$ cat src/rtl/xor_map_engine_pkg.sv
// Shared types and default sizes for the XOR map engine: descriptor layout
// and FSM state encoding.
package xor_map_engine_pkg;

   localparam int XM_ADDR_W = 8;
   localparam int XM_DATA_W = 32;
   localparam int XM_LEN_W  = 9;
   localparam int XM_FLAG_N = 8;
   localparam int XM_IDX_W  = $clog2(XM_FLAG_N);

   typedef enum logic [1:0] {
      XM_IDLE  = 2'd0,
      XM_RUN   = 2'd1,
      XM_DRAIN = 2'd2
   } xm_state_e;

   typedef struct packed {
      logic [XM_ADDR_W-1:0] origin;
      logic [XM_ADDR_W-1:0] modifier;
      logic [XM_LEN_W-1:0]  length;
      logic                 cond_en;
      logic [XM_IDX_W-1:0]  cond_idx;
   } xm_desc_t;

endpackage

$ cat src/rtl/xor_map_bypass.sv
// Read-data forwarding for the two RAM read ports: a read issued in the same
// cycle as a write to that address gets the written value instead of stale RAM data.
module xor_map_bypass #(
   parameter int ADDR_W = 8,
   parameter int DATA_W = 32
) (
   input  logic              clk,
   input  logic              reset,
   input  logic [ADDR_W-1:0] rd_a_addr,
   input  logic [ADDR_W-1:0] rd_b_addr,
   input  logic              wr_en,
   input  logic [ADDR_W-1:0] wr_addr,
   input  logic [DATA_W-1:0] wr_data,
   input  logic [DATA_W-1:0] ram_a_data,
   input  logic [DATA_W-1:0] ram_b_data,
   output logic [DATA_W-1:0] a_data,
   output logic [DATA_W-1:0] b_data
);

   logic              hit_a;
   logic              hit_b;
   logic [DATA_W-1:0] fwd_data;

   // The RAM returns read data one cycle late, so the address match and the
   // colliding write value are registered to line up with that data.
   always_ff @(posedge clk) begin
      if (reset) begin
         hit_a    <= 1'b0;
         hit_b    <= 1'b0;
         fwd_data <= '0;
      end else begin
         hit_a    <= wr_en && (rd_a_addr == wr_addr);
         hit_b    <= wr_en && (rd_b_addr == wr_addr);
         fwd_data <= wr_data;
      end
   end

   assign a_data = hit_a ? fwd_data : ram_a_data;
   assign b_data = hit_b ? fwd_data : ram_b_data;

endmodule

$ cat src/rtl/xor_map_engine.sv
// Sequential in-place XOR of a modifier range into an origin range of an
// external state RAM, one element per cycle, with optional flag gating.
module xor_map_engine
   import xor_map_engine_pkg::*;
#(
   parameter int ADDR_W = XM_ADDR_W,
   parameter int DATA_W = XM_DATA_W,
   parameter int LEN_W  = XM_LEN_W,
   parameter int FLAG_N = XM_FLAG_N
) (
   input  logic                      clk,
   input  logic                      reset,
   input  logic                      op_valid,
   output logic                      op_ready,
   input  logic [ADDR_W-1:0]         op_origin,
   input  logic [ADDR_W-1:0]         op_modifier,
   input  logic [LEN_W-1:0]          op_length,
   input  logic                      op_cond_en,
   input  logic [$clog2(FLAG_N)-1:0] op_cond_idx,
   input  logic [FLAG_N-1:0]         flags,
   output logic [ADDR_W-1:0]         rd_a_addr,
   output logic [ADDR_W-1:0]         rd_b_addr,
   input  logic [DATA_W-1:0]         rd_a_data,
   input  logic [DATA_W-1:0]         rd_b_data,
   output logic                      wr_en,
   output logic [ADDR_W-1:0]         wr_addr,
   output logic [DATA_W-1:0]         wr_data,
   output logic                      done,
   output logic                      busy,
   output xm_state_e                 fsm_state,
   output xm_desc_t                  op_latched
);

   // Handshake: a descriptor transfers on a rising edge where op_valid and
   // op_ready are both high; op_ready is high exactly when the FSM is idle.

   // The descriptor struct is laid out with the package widths.
   if (ADDR_W != XM_ADDR_W || LEN_W != XM_LEN_W || FLAG_N != XM_FLAG_N) begin : g_width_check
      $error("xor_map_engine: ADDR_W/LEN_W/FLAG_N must match xor_map_engine_pkg");
   end

   xm_state_e         state;
   xm_desc_t          desc;
   logic [LEN_W-1:0]  cnt;
   logic              wr_en_q;
   logic [ADDR_W-1:0] wr_addr_q;
   logic [ADDR_W-1:0] offset;
   logic              cond;
   logic              last;
   logic [DATA_W-1:0] a_data;
   logic [DATA_W-1:0] b_data;

   assign cond   = !op_cond_en || flags[op_cond_idx];
   assign last   = (cnt == desc.length - LEN_W'(1));
   assign offset = ADDR_W'(cnt);

   always_ff @(posedge clk) begin
      if (reset) begin
         state     <= XM_IDLE;
         desc      <= '0;
         cnt       <= '0;
         wr_en_q   <= 1'b0;
         wr_addr_q <= '0;
      end else begin
         wr_en_q <= 1'b0;
         case (state)
            XM_IDLE: begin
               if (op_valid) begin
                  desc <= '{origin:   op_origin,
                            modifier: op_modifier,
                            length:   op_length,
                            cond_en:  op_cond_en,
                            cond_idx: op_cond_idx};
                  cnt  <= '0;
                  // Skipped operations still pass through DRAIN for the done pulse.
                  state <= (op_length == '0 || !cond) ? XM_DRAIN : XM_RUN;
               end
            end
            XM_RUN: begin
               wr_en_q   <= 1'b1;
               wr_addr_q <= desc.origin + offset;
               cnt       <= cnt + LEN_W'(1);
               if (last) state <= XM_DRAIN;
            end
            XM_DRAIN: state <= XM_IDLE;
            default:  state <= XM_IDLE;
         endcase
      end
   end

   assign rd_a_addr = desc.origin + offset;
   assign rd_b_addr = desc.modifier + offset;

   xor_map_bypass #(
      .ADDR_W (ADDR_W),
      .DATA_W (DATA_W)
   ) u_bypass (
      .clk        (clk),
      .reset      (reset),
      .rd_a_addr  (rd_a_addr),
      .rd_b_addr  (rd_b_addr),
      .wr_en      (wr_en),
      .wr_addr    (wr_addr),
      .wr_data    (wr_data),
      .ram_a_data (rd_a_data),
      .ram_b_data (rd_b_data),
      .a_data     (a_data),
      .b_data     (b_data)
   );

   assign wr_en      = wr_en_q;
   assign wr_addr    = wr_addr_q;
   assign wr_data    = a_data ^ b_data;
   assign done       = (state == XM_DRAIN);
   assign busy       = (state != XM_IDLE);
   assign op_ready   = (state == XM_IDLE);
   assign fsm_state  = state;
   assign op_latched = desc;

endmodule
$ cat config.mk
export PLATFORM = asap7
export DESIGN_NAME = xor_map_engine
export DESIGN_NICKNAME = d
export VERILOG_FILES = /design/src/rtl/xor_map_engine_pkg.sv /design/src/rtl/xor_map_bypass.sv /design/src/rtl/xor_map_engine.sv
export SDC_FILE = /design/constraint.sdc
export NUM_CORES = 1
export LEC_CHECK = 0
export ABC_AREA = 1
export BUFFER_PORTS_ARGS = -buffer_cell BUFx2_ASAP7_75t_R
export CAP_MARGIN = 40
export CORE_MARGIN = 1
export CORE_UTILIZATION = 54
export CORNER = WC
export CTS_BUF_LIST = BUFx4_ASAP7_75t_R BUFx8_ASAP7_75t_R BUFx16f_ASAP7_75t_R
export CTS_CLUSTER_DIAMETER = 15
export DETAILED_ROUTE_END_ITERATION = 7
export PLACE_DENSITY = 0.83
export SYNTH_ARGS = -nofsm -noshare
export SYNTH_HDL_FRONTEND = slang
export SYNTH_HIERARCHICAL = 1
export SYNTH_MINIMUM_KEEP_SIZE = 0
export SYNTH_SLANG_ARGS = --single-unit
$ cat constraint.sdc
# times in ps, capacitances in fF
create_clock -name clk -period 750 [get_ports clk]
set_clock_uncertainty 20 [all_clocks]
set_input_delay 112.5 -clock clk [delete_from_list [all_inputs] [get_ports clk]]
set_output_delay 112.5 -clock clk [all_outputs]
set_load 2 [all_outputs]
# Word level (Yosys, flattened, before mapping)

Index checks and enable logic that the tools add are counted.

Add/subtract/negate cells: 4
Order comparisons: 1
Equality and inequality tests: 7
Muxes and demuxes: 11
Bitwise logic cells: 1
Reduce and logical (&&, ||, !) cells: 13

Operator list:

| kind                                                                          | number |
|---|---|
| 32-bit two-way mux                                                            | 2 |
| 32-bit bitwise XOR                                                            | 1 |
| 9-bit one-hot mux with 2 select lines                                         | 1 |
| 8-bit adder                                                                   | 2 |
| 8-bit == test                                                                 | 2 |
| 9-bit by 1-bit adder with 9-bit output (second input constant)                | 1 |
| 9-bit == test                                                                 | 1 |
| 9-bit zero test                                                               | 1 |
| 9-bit two-way mux                                                             | 1 |
| 9-bit by 1-bit subtractor with 9-bit output (second input constant)           | 1 |
| 2-bit two-way mux                                                             | 3 |
| 2-bit AND reduction                                                           | 3 |
| 3-bit by 4-bit less-than comparator with 1-bit output (second input constant) | 1 |
| 2-bit != test (second input constant)                                         | 2 |
| 2-bit one-hot mux with 2 select lines                                         | 1 |
| 2-bit nonzero test                                                            | 2 |
| 1-bit binary-select mux with 3-bit select                                     | 1 |
| 2-bit by 1-bit == test with 1-bit output (second input constant)              | 1 |
| 2-bit == test (second input constant)                                         | 1 |
| 1-bit logical AND                                                             | 2 |
| 1-bit zero test                                                               | 2 |
| 2-bit zero test                                                               | 1 |
| 1-bit logical OR                                                              | 2 |
| 1-bit two-way mux                                                             | 2 |

Bits in registers: 83
Bits of input ports: 104
Output and inout bits: 91

# Logic depth before layout (Yosys ltp)

Depth in word-level cells: 8
Gate-level depth with buffers: 15
Gate-level depth less buffers: 14

# Cells and area by module

Netlist, hierarchy kept.

Modules (own cells, without submodules):

| module         | instances | cells each | area each (um^2) | seq. area each (um^2) |
|---|---|---|---|---|
| xor_map_engine | 1         | 414        | 51.715           | 14.288 |
| xor_map_bypass | 1         | 259        | 32.061           | 9.914 |

# Worst setup path before layout

OpenSTA, ideal clock, no wires.

Path kind: register to register
Start: register cnt[1]
End: register u_bypass.hit_b
Setup time: 29.3 ps
Data arrival time: 566.6 ps
Path slack: 134.1 ps
Stages on the path, launching flop included: 14
Buffers on the path: 1
Clock period less this slack: 615.9 ps
Path through: DFFHQNx1 BUFx12f INVx2 FAx1 INVx1 FAx1 INVx1 FAx1 OA211x2 AO21x1 XOR2x2 XOR2x2 OR3x1 NOR2x2

Word-level cells in the longest chain between the ends: 3

Ends and longest elaborated chain:

| item                   | line                 | source |
|---|---|---|
| from (decl)            | xor_map_engine.sv:44 | `logic [LEN_W-1:0] cnt;` |
| from (signal assigned) | xor_map_engine.sv:82 | `cnt <= cnt + LEN_W'(1);` |
| 8-bit adder            | xor_map_engine.sv:92 | `assign rd_b_addr = desc.modifier + offset;` |
| named net rd_b_addr[6] | xor_map_engine.sv:22 | `output logic [ADDR_W-1:0] rd_b_addr,` |
| 8-bit == test          | xor_map_bypass.sv:33 | `hit_b <= wr_en && (rd_b_addr == wr_addr);` |
| 1-bit logical AND      | xor_map_bypass.sv:33 |  |
| to (signal assigned)   | xor_map_bypass.sv:33 |  |
| to (decl)              | xor_map_bypass.sv:21 | `logic hit_b;` |

The timed path passes the listed nets, and every way through them passes these cells.
A chain may end at the register's enable or synchronous reset.

# Worst setup path after layout

Start: register cnt[0]
End: output port rd_a_addr[6]

Word-level cells in the longest chain between the ends: 1

Ends and longest elaborated chain:

| item        | line                 | source |
|---|---|---|
| 8-bit adder | xor_map_engine.sv:91 | `assign rd_a_addr = desc.origin + offset;` |
| to (decl)   | xor_map_engine.sv:21 | `output logic [ADDR_W-1:0] rd_a_addr,` |

No other way between the ends.

==> flow_metrics.tcl <==
set metrics [dict create \
    dp_cells 917 \
    finalHoldViolations 0 \
    drt-pass1-iter-count 4 \
    grt_pass1_vias 6031 \
    cp.required_ps 618 \
    yosys_register_bits 83 \
    end_kind "output port" \
    cp_slowest_stage_delay_ps 103 \
    slew_violations 0 \
    postSynthCellCount 673 \
    wirelength_um 1762 \
    portBuffers 194 \
    htreeDepth 3 \
    fp.dieH_um 14.46 \
    power.leakage_nw 1200 \
    synth_top_area_share 0.2889 \
    max_freq_ghz 1.365 \
    syn-cell-area_um2 83.78 \
    cp_max_fo 4 \
    dpl.hpwl_um 1433 \
    grt_max_degree 55 \
    clock_path_buffers 2 \
    criticalPathCategory "reg -> out" \
    period_share 0.9766 \
    power.density_nw_per_um2 3203 \
    ctsHoldBuffers 0 \
    std_cell_rows 45 \
    worst_pin_slew_ps 238.9 \
    drc 0 \
    drive_above_1_share 0.5482 \
    setup_violations 0 \
    synthArstFlopShare 0 \
    wl_per_cell_um 1.874 \
    stdcell_count 940 \
    layout_min_cycle_time_ps 732.5 \
    worstPathArrival_ps 600 \
    status "finished, final reports clean" \
    synth-seq-area-share 0.2889 \
    syn-num-nets 783 \
    start_kind "flop" \
    crit_family "adder cells" \
    cp.buffers_inverters 4 \
    drt_iter0_markers 109 \
    p_clk_frac 0.184 \
    wl_m2_um 644 \
    switchingPower_w 0.0001035 \
    clk_pin_slew_ps 36 \
    dieWidth_um 14.46 \
    worstHoldPathType "in -> reg" \
    area_delta_synth_final_pct 16.62 \
    cts_tree "built" \
    yosys.area.top_type "DFFHQNx1" \
    synth_warnings 33 \
    gp_routability_congestion 0.5814 \
    vias_per_cell 6.510 \
    root_buffer "BUFx4" \
    grt_pass1_wl_um 2794 \
    grt_usage 0.1016 \
    yosysMostFrequentCell "NOR2x1" \
    wl_m4_um 213 \
    initial_utilization 0.5552 \
    drt.antenna.violating_nets 0 \
    io_pins 195 \
    synthFlopType "DFFHQNx1" \
    coreArea_um2 150.9 \
    cts.sinks 83 \
    whs_ps 31.48 \
    ir_drop_v 0.0008964 \
    clk_latency_ps 92 \
    path_cells "NOR2x1 > FAx1 > INVx1 > FAx1 > INVx1 > FAx1 > OA211x2 > AO21x1 > XOR2x2 > INVx2 > BUFx6f" \
    synth_area_leaders "DFFHQNx1 (29%), XOR2x2 (11%), OA21x2 (9.4%), NOR2x1 (9.0%), AO21x1 (7.0%)" \
    cts_buffers 9 \
    slew_headroom 0.2535 \
    antenna-diode-count 0 \
    synth_common_cells "NOR2x1 (86), DFFHQNx1 (83), OA21x2 (77), INVx1 (71), AO21x1 (67)" \
    rsz0062_at_grt "true" \
    nFillCells 768 \
    grt-ovfl-total 0 \
    max_cap_violations 0 \
    avgSynthCellArea_um2 0.1245 \
    vias 6119 \
    fp.dieArea_um2 208.9 \
    final_core_util 0.6474 \
    crit_top_cell "FAx1" \
    route.m3.wl_um 823 \
    fin_tns_setup_ps 0 \
    intPower_w 0.0002083 \
    power_frac_comb 0.413 \
    seqPwrFrac 0.404 \
    switching_share 0.3307 \
    worst_path_max_delay_cell "DFFHQNx1" \
    yosys.cell_types.count 38 \
    fin_nets 956 \
]
-- flip-flops by register name (all words and copies together), names as in the netlist --
| name | count |
|---|---|
| fsm_state | 2 |
| u_bypass/hit_b | 1 |
| wr_en | 1 |
| wr_addr | 8 |
| u_bypass/hit_a | 1 |
| cnt | 9 |
| op_latched | 29 |
| u_bypass/fwd_data | 32 |
-- final cells by class --
type | instances | area (um2) | area share
inverter | 86 | 4.097 | 0.04193
multi-input combinational | 457 | 49.66 | 0.5083
clock inverter | 3 | 0.1750 | 0.001791
tap | 90 | 2.624 | 0.02686
timing repair buffer | 209 | 15.59 | 0.1595
clock buffer | 12 | 1.298 | 0.01328
sequential | 83 | 24.26 | 0.2483
-- power by group through the flow --
stage           clock, W  sequential [W]  combinational (W)
3_3_place_gp           0        0.000130           0.000126
2_1_floorplan          0        0.000128          0.0000998
3_5_place_dp           0        0.000130           0.000127
5_1_grt        0.0000619        0.000127           0.000135
6_report       0.0000574        0.000126           0.000129
4_1_cts        0.0000585        0.000126           0.000128
-- worst paths after layout --
check | to | cells past startpoint | slack, ps | start
setup / recovery | rd_a_addr[6] | 11 | 18 | cnt[0]$_SDFFE_PP0P_
hold / removal | op_latched[28]$_SDFFE_PP0P_ | 2 | 31 | op_origin[7]
hold reg to reg | wr_addr[6]$_SDFFE_PP0P_ | 2 | 80 | wr_addr[6]$_SDFFE_PP0P_
setup reg to reg | u_bypass/hit_a$_SDFF_PP0_ | 15 | 113 | cnt[0]$_SDFFE_PP0P_
-- metrics by stage --
stage	area, um2	setup WS [ps]	power, W
4_1_cts	96.87	3.382	0.0003126
3_3_place_gp	95.40	122.1	0.0002558
2_1_floorplan	83.78	134.1	0.0002283
6_report	97.70	17.52	0.0003129
5_1_grt	97.70	-11.63	0.0003235
3_5_place_dp	95.40	113.4	0.0002576
-- metal layers --
metal | vias up | GRT usage | part of all wire
M1 | 2449 | - | -
M2 | 3159 | 0.2139 | 0.37
M3 | 417 | 0.2028 | 0.47
M4 | 94 | 0.04206 | 0.12
M5 | 0 | 0.03694 | 0.045
M6 | 0 | 0 | 0
M7 | - | 0 | 0
-- logic make-up (layout without fill, tap and decap cells) --
group	Yosys count	after routing	share of synthesized area
AO/OA/AOI/OAI	197	197	0.2369
AND/OR/NAND/NOR	187	187	0.2127
adder cells (fa/ha/maj)	6	6	0.01462
XOR/XNOR	67	67	0.1286
buffers and inverters	133	310	0.1183
flip-flops	83	83	0.2889
-- what timing repair did --
action,4_1_cts,5_1_grt
gates resized for setup,0,8
endpoints found under the setup margin,0,3
setup buffers,0,8
endpoints found under the hold margin,0,0
-- cell usage in the layout (no fill, tap or decap), drive strengths merged, types with 2 or more instances in the layout --
cell type  count
AND2          40
AND3           2
AO21          85
AOI21         12
AOI211         2
BUF          221
DFFHQN        83
FA             6
INV           89
NAND2         39
NAND3          5
NOR2          93
NOR3           3
OA21          77
OA211         10
OAI21          7
OAI22          2
OR3            3
XNOR2          6
XOR2          61
No activity file was read; power rests on OpenSTA's default activity.
